$ cat src/rtl/dac_sample_scheduler_pkg.sv
// Shared constants, state encodings and the round-robin pick helper
// for the DAC sample scheduler.
package dac_sched_pkg;

  localparam int NUM_CH         = 2;
  localparam int DEF_DATA_W     = 10;
  localparam int DEF_SPI_CYCLES = 1000;

  typedef logic [1:0] sched_state_t;

  localparam sched_state_t IDLE = 2'd0;
  localparam sched_state_t LOAD = 2'd1;
  localparam sched_state_t WAIT = 2'd2;

  // A tie goes to the channel not served last; otherwise the lone eligible one.
  function automatic logic pick_ch(input logic [NUM_CH-1:0] elig, input logic last);
    if (elig == 2'b11) return ~last;
    return elig[1];
  endfunction

endpackage

$ cat src/rtl/dac_sample_scheduler_if.sv
// Sample producer side of the scheduler: level requests, sample data and
// the per-channel acknowledge pulse.
interface dac_sample_scheduler_if
  import dac_sched_pkg::*;
#(
  parameter int DATA_W = DEF_DATA_W
);
  logic [NUM_CH-1:0] req;
  logic [DATA_W-1:0] data0;
  logic [DATA_W-1:0] data1;
  logic [NUM_CH-1:0] ack;

  modport master (output req, output data0, output data1, input ack);
  modport slave  (input req, input data0, input data1, output ack);
endinterface

$ cat src/rtl/dac_sample_scheduler_spi_hold_timer.sv
// Loadable down-counter that holds off the next DAC load until the
// current SPI frame has had time to finish.
module spi_hold_timer #(
  parameter int SPI_CYCLES = 1000
) (
  input  logic sysclk,
  input  logic reset,
  input  logic load,
  output logic done
);
  localparam int CW = $clog2(SPI_CYCLES);

  logic [CW-1:0] cnt;

  always_ff @(posedge sysclk) begin
    if (reset)
      cnt <= '0;
    else if (load)
      cnt <= CW'(SPI_CYCLES - 1);
    else if (cnt != '0)
      cnt <= cnt - 1'b1;
  end

  assign done = (cnt == '0);
endmodule

$ cat src/rtl/dac_sample_scheduler.sv
// Shares one spi2dac between two sample channels: each tick starts a round
// serving every requesting channel once, round-robin, spaced by SPI_CYCLES.
module dac_sample_scheduler
  import dac_sched_pkg::*;
#(
  parameter int DATA_W     = DEF_DATA_W,
  parameter int SPI_CYCLES = DEF_SPI_CYCLES
) (
  input  logic                   sysclk,
  input  logic                   reset,
  input  logic                   tick,
  dac_sample_scheduler_if.slave  src,
  output logic [DATA_W-1:0]      dac_data,
  output logic                   dac_load,
  output logic                   busy,
  output logic                   overrun
);
  sched_state_t      state;
  logic [NUM_CH-1:0] pend;
  logic              last;
  logic [NUM_CH-1:0] elig;
  logic [NUM_CH-1:0] sel_mask;
  logic              sel;
  logic              go_load;
  logic              hold_done;

  // In IDLE the snapshot is being taken this very edge, so the live req is the pend.
  always_comb begin
    elig     = '0;
    sel      = 1'b0;
    sel_mask = '0;
    go_load  = 1'b0;
    if (state == IDLE) begin
      elig    = src.req;
      go_load = tick && (src.req != '0);
    end else if (state == WAIT) begin
      elig    = pend & src.req;
      go_load = hold_done && (elig != '0);
    end
    sel      = pick_ch(elig, last);
    sel_mask = sel ? 2'b10 : 2'b01;
  end

  assign overrun = tick && (state != IDLE);

  spi_hold_timer #(.SPI_CYCLES(SPI_CYCLES)) u_hold_timer (
    .sysclk (sysclk),
    .reset  (reset),
    .load   (go_load),
    .done   (hold_done)
  );

  always_ff @(posedge sysclk) begin
    if (reset) begin
      state    <= IDLE;
      pend     <= '0;
      last     <= 1'b1;
      dac_data <= '0;
      dac_load <= 1'b0;
      src.ack  <= '0;
      busy     <= 1'b0;
    end else begin
      dac_load <= go_load;
      src.ack  <= go_load ? sel_mask : '0;
      if (go_load) begin
        state    <= LOAD;
        busy     <= 1'b1;
        dac_data <= sel ? src.data1 : src.data0;
        last     <= sel;
        // Channels whose req dropped since the snapshot are discarded here too.
        pend     <= elig & ~sel_mask;
      end else begin
        case (state)
          LOAD: begin
            state <= WAIT;
            busy  <= 1'b1;
          end
          WAIT: begin
            if (hold_done) begin
              state <= IDLE;
              busy  <= 1'b0;
              pend  <= '0;
            end
          end
          IDLE: begin
            pend <= '0;
          end
          default: begin
            state <= IDLE;
            busy  <= 1'b0;
            pend  <= '0;
          end
        endcase
      end
    end
  end
endmodule

$ cat src/flat_wrapper.sv
// flat-port wrapper written by rule: the top's interface ports become plain ports
module dac_sample_scheduler_flat import dac_sched_pkg::*;
#(
  parameter int DATA_W     = DEF_DATA_W,
  parameter int SPI_CYCLES = DEF_SPI_CYCLES
)
  (sysclk, reset, tick, dac_data, dac_load, busy, overrun, src_req, src_data0, src_data1, src_ack);
  dac_sample_scheduler_if #(.DATA_W(DATA_W)) src_i ();
  input  logic sysclk;
  input  logic reset;
  input  logic tick;
  output logic [DATA_W-1:0] dac_data;
  output logic dac_load;
  output logic busy;
  output logic overrun;
  input wire logic [$bits(src_i.req)-1:0] src_req;
  input wire logic [$bits(src_i.data0)-1:0] src_data0;
  input wire logic [$bits(src_i.data1)-1:0] src_data1;
  output wire logic [$bits(src_i.ack)-1:0] src_ack;
  assign src_i.req = src_req;
  assign src_i.data0 = src_data0;
  assign src_i.data1 = src_data1;
  assign src_ack = src_i.ack;
  dac_sample_scheduler #(.DATA_W(DATA_W), .SPI_CYCLES(SPI_CYCLES)) u_core (.sysclk(sysclk), .reset(reset), .tick(tick), .src(src_i), .dac_data(dac_data), .dac_load(dac_load), .busy(busy), .overrun(overrun));
endmodule
$ cat config.mk
export PLATFORM = ihp-sg13g2
export DESIGN_NAME = dac_sample_scheduler_flat
export DESIGN_NICKNAME = d
export VERILOG_FILES = /design/src/rtl/dac_sample_scheduler_pkg.sv /design/src/rtl/dac_sample_scheduler_if.sv /design/src/rtl/dac_sample_scheduler_spi_hold_timer.sv /design/src/rtl/dac_sample_scheduler.sv /design/src/flat_wrapper.sv
export SDC_FILE = /design/constraint.sdc
export NUM_CORES = 1
export LEC_CHECK = 0
export BUFFER_PORTS_ARGS = -buffer_cell sg13g2_buf_2
export CAP_MARGIN = 20
export CORE_ASPECT_RATIO = 1.75
export CORE_UTILIZATION = 44
export CTS_CLUSTER_DIAMETER = 120
export DETAILED_ROUTE_END_ITERATION = 8
export GPL_TIMING_DRIVEN = 0
export HOLD_SLACK_MARGIN = 0.03
export PLACE_DENSITY = 0.69
export SLEW_MARGIN = 15
export SYNTH_ARGS = -nofsm -noshare
export SYNTH_HDL_FRONTEND = slang
export SYNTH_SLANG_ARGS = --single-unit
export TNS_END_PERCENT = 1
$ cat constraint.sdc
create_clock -name sysclk -period 1.23 [get_ports sysclk]
set_clock_uncertainty 0.2 [all_clocks]
set_input_delay 0.1845 -clock sysclk [delete_from_list [all_inputs] [get_ports sysclk]]
set_output_delay 0.1845 -clock sysclk [all_outputs]
set_load 0.005 [all_outputs]
==> metrics.md, run 1 <==
| Metric | Value |
|---|---|
| Worst-margin pin slew | 0.2365 ns |
| Sequential-to-total area share from yosys stat | 0.4312 |
| Antenna diodes | 0 |
| Htree depth | 3 |
| CTS tree | done |
| Avg Cell Area, Syn | 15.62 sq um |
| IO Port Bufs | 39 |
| Worst path cell trace | buf_1, nand2b_2, nor2_2, a21o_2, buf_8, buf_16, buf_16, a221oi_1 |
| CP Capture Type | register |
| Minimum clock period | 1.360 ns |
| VDD IR max | 8449 uV |
| Status | finished, violations left |
| Total Routing Usage GR | 0.07562 |
| Final net count | 344 |
| Mux contribution to synthesized area | 0.01652 |
| Clock slew at reported path FFs | 0.04 ns |
| Via count of the first global-routing pass | 1,798 |
| Die ar. | 15,010 sq um |
| Root buffer cell | buf_4 |
| CTS Buffer Depth | 2 |
| Synth top area share | 0.4312 |
| Max-slew violation count | 0 |
| CP Class | reg -> reg |
| Simple-gate portion of the synthesized area | 0.2764 |
| Register bit total from synthesis | 29 |
| Die Ht | 149.5 um |
| N_taps | 0 |
| GPL Wtd Cong | 0.4545 |
| Yosys cell types | 28 |
| Startpoint Class | register |
| HPWL after detailed placement | 5.908 mm |
| RR Endpoint | u_core.dac_data[7] |
| Slew HR | 0.9057 |
| Max Fclk | 735.1 MHz |
| Largest family of logic cells by synthesized area | simple AND/OR/NAND/NOR gates |
| DR WL Metal3 | 2.643 mm |
| Fin crit share | 1.106 |
| Clock sink total | 29 |
| Synthesis Warnings | 1 |
| Cells after Synth | 211 |
| Setup ws final | -0.1303 ns |
| Max-cap violations | 0 |
| Drt drc | 0 |
| Core Footprint | 7103 sq um |
| Max-fanout violation count | 0 |
| CP max stage delay | 0.22 ns |
| R2R setup slack | -0.13 ns |
| Failing checks | negative setup slack |
| Setup crit end | u_core.dac_data[7] |
| 1st-pass router iterations | 4 |
| DRT Metal2 WL | 4.474 mm |
| Metal4 WL post-DR | 617 um |
| CTS Buf Count | 9 |
| Primary FF master, synth | dfrbpq_1 |
| Top post-synthesis cells by area | dfrbpq_1, a221oi_1, and3_1 |
| Netlist Area Pre-Place | 3295 sq um |
| WHS Path Cells | 4 |
| Final hold vios | 0 |
| Syn-to-layout area delta | 33.92% |
| Worst-skew pair later-pin latency | 0.22 ns |
| Power per cell area | 584.8 nW/um^2 |
| Compound-cell area share of the yosys netlist | 0.1993 |
| RSZ-0062 raised after global routing | true |
| Vias | 1,948 |
| Starting Density | 0.4639 |
| Slowest CP cell | dfrbpq_2 |
| Drt wl/cell | 23.95 um |
| # fillers | 398 |
| Share of cells above drive strength 1 | 0.2817 |
| WHS | 0.04804 ns |
| Die Width | 100.4 um |
| Crit-path max FO | 8 |
| Initial DRC count | 176 |
| ANT nets after route | 0 |
| CP Data Arrival Time | 1.23 ns |
| GR Overflow Total | 0 |
| Hold Crit Class | in -> reg |
| WP data required | 1.10 ns |
| Reg2Reg Depth | 8 |
| Most common cell on crit path | buf_16 |
| Total Routed Length | 7.735 mm |
| Boundary Pins | 40 |
| Cell Rows | 29 |
| Pleak | 190.2 nW |
| Largest area contributor in the netlist | dfrbpq_1 |
| Pre-CTS WS | -0.3752 ns |
| Worst R2R Start | u_core.state[0] |
| CP startpoint | u_core.state[0] |
| Setup violators final | 22 |
| First-pass GRT wire length | 11.81 mm |
| DR vias/cell | 6.031 |
| Initial antenna violation count | 0 |
| Post-synthesis xor/xnor area fraction | 0 |
| Pin count of the biggest net entering global routing | 9 |
## metal layers
| layer | vias up | GRT usage | share of wire |
|---|---|---|---|
| Metal2 | 866 | 0.2335 | 0.58 |
| Metal4 | 0 | 0.0003194 | 0.080 |
| Metal1 | 982 | - | - |
| Metal3 | 100 | 0.08460 | 0.34 |
| Metal5 | - | 0 | 0 |
## worst min path at each step
stage / end / start
2_1_floorplan: u_core.pend[1] / u_core.last
3_3_place_gp: u_core.dac_data[8] / u_core.dac_data[8]
3_5_place_dp: u_core.dac_data[2] / u_core.dac_data[2]
4_1_cts: u_core.busy / reset
5_1_grt: u_core.last / reset
6_report: u_core.busy / reset
## synthesized netlist by cell type (2+ instances only)
cell,number
inv_1,11
nand2b_1,6
nor2_1,23
a21oi_1,24
nor2b_1,9
nand2_1,4
nand3_1,5
nor3_1,8
nor4_2,2
and2_1,5
nand3b_1,2
dfrbpq_1,29
a221oi_1,21
or2_1,3
o21ai_1,9
buf_1,14
or4_1,2
and3_1,22
mux2_1,3
## per-stage QoR
stage | setup TNS [ns] | instance area (sq um) | instances | utilization | total power, mW
CTS | -1.316 | 4385 | 322 | 0.6174 | 2.580
global placement | -3.514 | 3856 | 278 | 0.5428 | 1.933
finish | -1.457 | 4413 | 323 | 0.6212 | 2.581
global route | -3.355 | 4413 | 323 | 0.6212 | 2.706
floorplan | -0.1224 | 3502 | 239 | - | 1.781
detailed placement | -6.675 | 3964 | 293 | 0.5581 | 1.959
## placed cells by master, fill, tap and decap left out, drive strengths merged
| master | instances |
|---|---|
| nand2 | 4 |
| o21ai | 9 |
| and2 | 5 |
| nor2b | 9 |
| buf | 97 |
| a21oi | 25 |
| inv | 14 |
| nor2 | 23 |
| and3 | 22 |
| dfrbpq | 29 |
| dlygate4sd3 | 1 |
| a21o | 2 |
| nand3b | 2 |
| or2 | 3 |
| a22oi | 1 |
| nand2b | 6 |
| nor3 | 8 |
| nor4 | 3 |
| mux2 | 3 |
| tiehi | 29 |
| or4 | 2 |
| a221oi | 21 |
| nand3 | 5 |
## logic make-up (layout without fill, tap and decap cells)
family / Yosys count / in the layout
AO/OA/AOI/OAI: 58 / 58
buffers and inverters: 28 / 112
flip-flops: 29 / 29
multiplexers: 3 / 3
other: 1 / 29
AND/OR/NAND/NOR: 92 / 92
## sequential cells by signal (all words and copies together), names as in the netlist
name                     cells
u_core.src.ack               2
u_core.pend                  2
u_core.dac_load              1
u_core.last                  1
u_core.u_hold_timer.cnt     10
u_core.state                 2
u_core.dac_data             10
u_core.busy                  1
## repair_timing
| item | CTS | global route |
|---|---|---|
| hold buffers | 1 | 0 |
| gates resized for setup | 37 | 5 |
| pin swaps | 13 | 13 |
| hold endpoints to repair | 3 | 0 |
| setup endpoints to repair | 29 | 27 |
| setup buffers | 14 | 1 |
## critical path, delay by kind of cell, from the launching register on
kind / cells / cell delay [ns]
flip-flops: 1 / 0.22
AND/OR/NAND/NOR: 2 / 0.16
AO/OA/AOI/OAI: 2 / 0.31
buffers and inverters: 4 / 0.33
## report_power, final
part / switching [mW] / total [mW] / internal [mW]
combinational: 0.286 / 0.571 / 0.285
clock: 0.241 / 0.542 / 0.301
sequential: 0.0583 / 1.47 / 1.41
total: 0.585 / 2.58 / 2.00
## cell type report
class                           instances  area [sq um]  area share
Sequential cell                        29          1441      0.3265
Timing Repair Buffer                   70         678.6      0.1538
Multi-Input combinational cell        153          1671      0.3787
Inverter                               11         59.88     0.01357
Tie cell                               29         210.5     0.04770
Clock inverter                          3         16.33    0.003701
Clock buffer                           12         152.4     0.03454
Buffer                                 16         183.3     0.04153
Note: power is estimated with default switching activity, not from simulation.
==> run 2, diff against run 1 <==
HOLD_SLACK_MARGIN = 0.12   (was 0.03)
==> metrics.md, run 2 (synthesis gave the netlist of run 1 again) <==
| Metric | Value |
|---|---|
| Final net count | 353 (+2.6%) |
| # fillers | 390 (-2.0%) |
| Most common cell after layout, fill and taps aside | buf_2 |
| Antenna diodes | 0 (unchanged) |
| Starting Density | 0.4639 (unchanged) |
| Root buffer cell | buf_4 |
| DR WL Metal3 | 2.723 mm (+3.0%) |
| Fin crit share | 1.139 (+0.03324) |
| Placed cells | 293 (unchanged) |
| Final hold vios | 0 (unchanged) |
| Vias | 1,972 (+1.2%) |
| Initial DRC count | 211 (+20%) |
| Initial antenna violation count | 0 (unchanged) |
| CTS tree | done |
| Power per cell area | 570.0 nW/um^2 (-2.5%) |
| Htree depth | 3 (unchanged) |
| Total Routing Usage GR | 0.07711 (+0.001490) |
| Slew HR | 0.8975 (-0.008204) |
| Worst-margin pin slew | 0.2571 ns (+0.02057 ns) |
| First-pass GRT wire length | 12.13 mm (+2.7%) |
| Boundary Pins | 40 (unchanged) |
| Share of cells above drive strength 1 | 0.2711 (-0.01065) |
| WHS | 0.1145 ns (+0.06649 ns) |
| 1st-pass router iterations | 4 (unchanged) |
| RSZ-0062 raised after global routing | true |
| HPWL after detailed placement | 5.908 mm (unchanged) |
| Die Width | 100.4 um (unchanged) |
| GR Overflow Total | 0 (unchanged) |
| Largest regs | u_core.dac_data x10, u_core.u_hold_timer.cnt x10 |
| Max-slew violation count | 0 (unchanged) |
| CTS Buf Count | 9 (unchanged) |
| CTS Buffer Depth | 2 (unchanged) |
| DR vias/cell | 5.940 (-1.5%) |
| Pre-CTS WS | -0.3752 ns (unchanged) |
| Clock sink total | 29 (unchanged) |
| FF+latch area | 1441 sq um (unchanged) |
| Max-cap violations | 0 (unchanged) |
| Area of all placed cells without fillers | 4552 sq um (+3.2%) |
| WP data required | 1.11 ns (about the same) |
| Hold Crit Class | in -> reg |
| Drt wl/cell | 23.71 um (-0.99%) |
| Setup ws final | -0.1712 ns (-0.04089 ns) |
| Syn-to-layout area delta | 38.16% |
| Crit-path max FO | 8 (unchanged) |
| Multi-input logic area | 1664 sq um (-0.43%) |
| Drt drc | 0 (unchanged) |
| CP Data Arrival Time | 1.28 ns (+0.05 ns) |
| Startpoint Class | register |
| # hold bufs at CTS | 10 (+9) |
| Setup violators final | 20 (-9.1%) |
| Pleak | 183.9 nW (-3.3%) |
| Die ar. | 15,010 sq um (unchanged) |
| Worst-skew pair later-pin latency | 0.22 ns (about the same) |
| Die Ht | 149.5 um (unchanged) |
| Pin count of the biggest net entering global routing | 9 (unchanged) |
| Commonest cells after routing, fill and taps aside | buf_2, buf_1, tiehi |
| Core Footprint | 7103 sq um (unchanged) |
| CP Capture Type | register |
| Max-fanout violation count | 0 (unchanged) |
| Final setup TNS | -1.499 ns (-0.04212 ns) |
| Clock slew at reported path FFs | 0.04 ns (about the same) |
| CP Class | reg -> reg |
| Final core occ | 0.6409 (+0.01967) |
| Failing checks | negative setup slack |
| Status | finished, violations left |
| Minimum clock period | 1.401 ns (+0.04089 ns) |
| IO Port Bufs | 39 (unchanged) |
| GPL Wtd Cong | 0.4545 (unchanged) |
| R2R setup slack | -0.17 ns (-0.04 ns) |
| Metal4 WL post-DR | 753 um (+22%) |
| Power Total | 2.595 mW (+0.55%) |
| Total Routed Length | 7.872 mm (+1.8%) |
| DRT Metal2 WL | 4.396 mm (-1.7%) |
| Via count of the first global-routing pass | 1,859 (+3.4%) |
| N_taps | 0 (unchanged) |
| VDD IR max | 8498 uV (+0.58%) |
| ANT nets after route | 0 (unchanged) |
| Max Fclk | 713.7 MHz (-2.9%) |
| Layout Cells excl Fill | 332 (+2.8%) |
| Cell Rows | 29 (unchanged) |
| Placed instance area | 3964 sq um (unchanged) |
## run 2: changes by cell type in the layout (fill, tap and decap cells not counted)
cell / previous run / this run
nor3_2: 3 / 2
dlygate4sd3_1: 1 / 10
nor3_1: 5 / 6
## run 2: per-layer routing
layer	track usage	up-vias	share of wire
Metal5	0	-	0
Metal4	0.0003194	0	0.096
Metal3	0.08713	107	0.35
Metal2	0.2370	865	0.56
Metal1	-	1000	-
## run 2: layout make-up
type / instances / share of cell area
timing repair buffer: 79 / 0.1813
inverter: 11 / 0.01315
buffer: 16 / 0.04025
multi-input combinational: 153 / 0.3655
tie: 29 / 0.04623
clock buffer: 12 / 0.03348
clock inverter: 3 / 0.003587
sequential: 29 / 0.3165
## run 2: where the power goes
part	total (mW)	internal, mW	switching (mW)
clock network	0.540	0.302	0.238
registers	1.47	1.41	0.0585
logic	0.587	0.300	0.287
total	2.59	2.01	0.584
## run 2: worst max-delay path, stage by stage, from the launching register on
cell      delay [ns]
dfrbpq_2        0.22
buf_2           0.09
nor2b_2         0.06
nand3_1         0.11
buf_2           0.12
buf_8           0.08
a221oi_1        0.24
a221oi_1        0.14
## run 2: path summary, 6_finish.rpt
| path | startpoint | end | cells after the start |
|---|---|---|---|
| worst min register to register | u_core.dac_data[5] | u_core.dac_data[5] | 2 |
| worst max-delay path | u_core.state[0] | u_core.dac_data[3] | 7 |
| worst min-delay path | tick | u_core.dac_data[0] | 4 |
| worst max register to register | u_core.state[0] | u_core.dac_data[3] | 7 |
## run 2: repair_timing
item | CTS | global route
resized for setup | 37 | 4
endpoints found under the setup margin | 29 | 29
pin swaps | 13 | 9
setup buffers | 14 | 1
endpoints found under the hold margin | 14 | 1
==> run 3, diff against run 2 <==
ABC_AREA = 1   (was unset)
CAP_MARGIN = unset   (was 20)
CORE_ASPECT_RATIO = unset   (was 1.75)
PLACE_DENSITY = 0.71   (was 0.69)
==> metrics.md, run 3 <==
| Metric | Value |
|---|---|
| GPL Wtd Cong | 0.4842 (+6.5%) |
| Final core occ | 0.7590 (+0.1182) |
| Metal4 WL post-DR | 266 um (-65%) |
| Pleak | 131.2 nW (-29%) |
| Root buffer cell | buf_4 |
| Power per cell area | 557.7 nW/um^2 (-2.1%) |
| WHS | 0.1178 ns (+0.003274 ns) |
| Share of cells above drive strength 1 | 0.3412 (+0.07016) |
| Vias | 1,710 (-13%) |
| Antenna diodes | 0 (unchanged) |
| Worst-margin pin slew | 0.2888 ns (+0.03169 ns) |
| VDD IR max | 5291 uV (-38%) |
| Power Total | 2.550 mW (-1.7%) |
| CTS Buf Count | 9 (unchanged) |
| Max-cap violations | 0 (unchanged) |
| Netlist Area Pre-Place | 2818 sq um (-14%) |
| Register bit total from synthesis | 29 (unchanged) |
| Synthesis Warnings | 1 (unchanged) |
| WP data required | 1.13 ns (+0.02 ns) |
| CTS tree | done |
| CP max stage delay | 0.19 ns (-0.05 ns) |
| DRT Metal2 WL | 4.464 mm (+1.5%) |
| Final net count | 361 (+2.3%) |
| Drt drc | 0 (unchanged) |
| N_taps | 0 (unchanged) |
| CTS Buffer Depth | 2 (unchanged) |
| Max Fclk | 637.5 MHz (-11%) |
| Die Width | 115.0 um (+15%) |
| Commonest cells after routing, fill and taps aside | buf_2, dlygate4sd3_1, tiehi |
| DR WL Metal3 | 2.512 mm (-7.7%) |
| RSZ-0062 raised after global routing | true |
| ANT nets after route | 0 (unchanged) |
| Final hold vios | 0 (unchanged) |
| Slew HR | 0.8848 (-0.01264) |
| Total Routed Length | 7.243 mm (-8.0%) |
| Largest regs | u_core.dac_data x10, u_core.u_hold_timer.cnt x10 |
| Drt wl/cell | 21.49 um (-9.4%) |
| Die ar. | 13,230 sq um (-12%) |
| Setup violators final | 29 (+45%) |
| Minimum clock period | 1.569 ns (+0.1674 ns) |
| Cell Rows | 20 (-31%) |
| Startpoint Class | register |
| Most common cell in the netlist | nand2_1 |
| Sequential-to-total area share from yosys stat | 0.5042 (+0.07301) |
| CP Capture Type | register |
| Htree depth | 3 (unchanged) |
| Failing checks | negative setup slack |
| Worst-skew pair later-pin latency | 0.22 ns (about the same) |
| CP Class | reg -> reg |
| Crit-path max FO | 5 (-3) |
| GR Overflow Total | 0 (unchanged) |
| Syn-to-layout area delta | 62.27% |
| Most common cell on crit path | buf_1 |
| Most common cell after layout, fill and taps aside | buf_2 |
| Via count of the first global-routing pass | 1,651 (-11%) |
| Synth cell count leaders | nand2_1, dfrbpq_1, a21oi_1 |
| Hold Crit Class | reg -> reg |
| Max-slew violation count | 0 (unchanged) |
| Worst path cell trace | nor2_2, buf_1, nand2_2, nor3_2, nand4_1, buf_1, a21oi_2, buf_8, buf_1, nand2b_2, nand2_2 |
| Top post-synthesis cells by area | dfrbpq_1, nand2_1, a21oi_1 |
| HPWL after detailed placement | 3.926 mm (-34%) |
| # fillers | 260 (-33%) |
| Placed instance area | 3418 sq um (-14%) |
| CP Data Arrival Time | 1.46 ns (+0.18 ns) |
| Yosys cell types | 20 (-29%) |
| Primary FF master, synth | dfrbpq_1 |
| Clock sink total | 29 (unchanged) |
| Fin crit share | 1.275 (+0.1361) |
| Setup ws final | -0.3386 ns (-0.1674 ns) |
| Cells after Synth | 186 (-12%) |
| 1st-pass router iterations | 4 (unchanged) |
| Largest area contributor in the netlist | dfrbpq_1 |
| Pin count of the biggest net entering global routing | 9 (unchanged) |
| Slowest CP cell | dfrbpq_2 |
| Starting Density | 0.4678 (+0.003914) |
| Core Footprint | 6024 sq um (-15%) |
| IO Port Bufs | 39 (unchanged) |
| Initial DRC count | 112 (-47%) |
| Avg Cell Area, Syn | 15.15 sq um (-3.0%) |
| Area of all placed cells without fillers | 4572 sq um (+0.44%) |
| Synth top area share | 0.5042 (+0.07301) |
| Top Layer Used | Metal4 |
| Boundary Pins | 40 (unchanged) |
| Max-fanout violation count | 0 (unchanged) |
| DR vias/cell | 5.074 (-15%) |
| Die Ht | 115.0 um (-23%) |
| Clock slew at reported path FFs | 0.04 ns (about the same) |
| Total Routing Usage GR | 0.07880 (+0.001682) |
| First-pass GRT wire length | 10.96 mm (-9.7%) |
| Initial antenna violation count | 0 (unchanged) |
| Status | finished, violations left |
-- run 3: cell types whose count changed in the layout (fill, tap and decap cells not counted), sizes merged, moves of 6 or more --
cell | before | now
nand2b | 6 | 14
dlygate4sd3 | 10 | 35
buf | 97 | 91
inv | 14 | 22
nor2b | 9 | 15
and3 | 22 | 0
nand2 | 4 | 43
nor2 | 23 | 15
nor3 | 8 | 1
a221oi | 21 | 0
-- run 3: kinds of logic (layout without fill, tap and decap cells) --
logic type / Yosys count / count (layout) / share of synthesized area
and+or+nand+nor: 98 / 98 / 0.3162
DFF: 29 / 29 / 0.5042
AOI/OAI and AO/OA: 28 / 28 / 0.09208
buffers and inverters: 25 / 148 / 0.05924
xor gates and xnor gates: 5 / 5 / 0.02576
other: 1 / 29 / 0.002576
-- run 3: report_power, final --
group	total, mW	internal, mW	switching [mW]
logic	0.599	0.322	0.276
clock network	0.522	0.275	0.248
registers	1.43	1.40	0.0325
-- run 3: routing by layer --
metal   up-vias  track usage
Metal2      771       0.2298
Metal1      878            -
Metal3       61       0.1012
Metal4        0            0
Metal5        -            0
-- run 3: per-stage QoR --
stage	setup TNS [ns]	setup slack, ns	std cells
after floorplan	-2.044	-0.1412	214
after global placement	-6.855	-0.3298	253
after detailed placement	-9.951	-0.5991	259
after CTS	-2.867	-0.1562	334
after global routing	-8.582	-0.3936	337
final	-6.933	-0.3386	337
-- run 3: worst paths after layout --
path                               from            endpoint  slack [ns]  cells after the start
max          u_core.u_hold_timer.cnt[1]  u_core.dac_data[4]       -0.34                     11
min                      u_core.pend[0]      u_core.pend[0]        0.12                      2
max reg2reg  u_core.u_hold_timer.cnt[1]  u_core.dac_data[4]       -0.34                     11
min reg2reg              u_core.pend[0]      u_core.pend[0]        0.12                      2
-- run 3: cell type report --
cell class              instances  area (sq um)  area share
flip-flops and latches         29          1426      0.3119
repair buffers                111          1303      0.2849
multi-input cells             131          1299      0.2841
tie cells                      29         210.5     0.04603
clock buffers                   9         130.6     0.02857
inverters                      19         123.4     0.02698
plain buffers                   6         63.50     0.01389
clock inverters                 3         16.33    0.003571
-- run 3: worst max-delay path, delay by kind of cell (launching register included) --
kind | cells | cell delay [ns]
simple gates | 6 | 0.52
buf+inv | 4 | 0.41
flops | 1 | 0.19
compound gates | 1 | 0.12
-- run 3: repair_timing --
action / CTS / global route
setup buffers: 28 / 5
hold endpoints to repair: 19 / 0
pin swaps: 13 / 13
setup endpoints to repair: 29 / 29
hold buffers: 35 / 0
resized for setup: 38 / 14
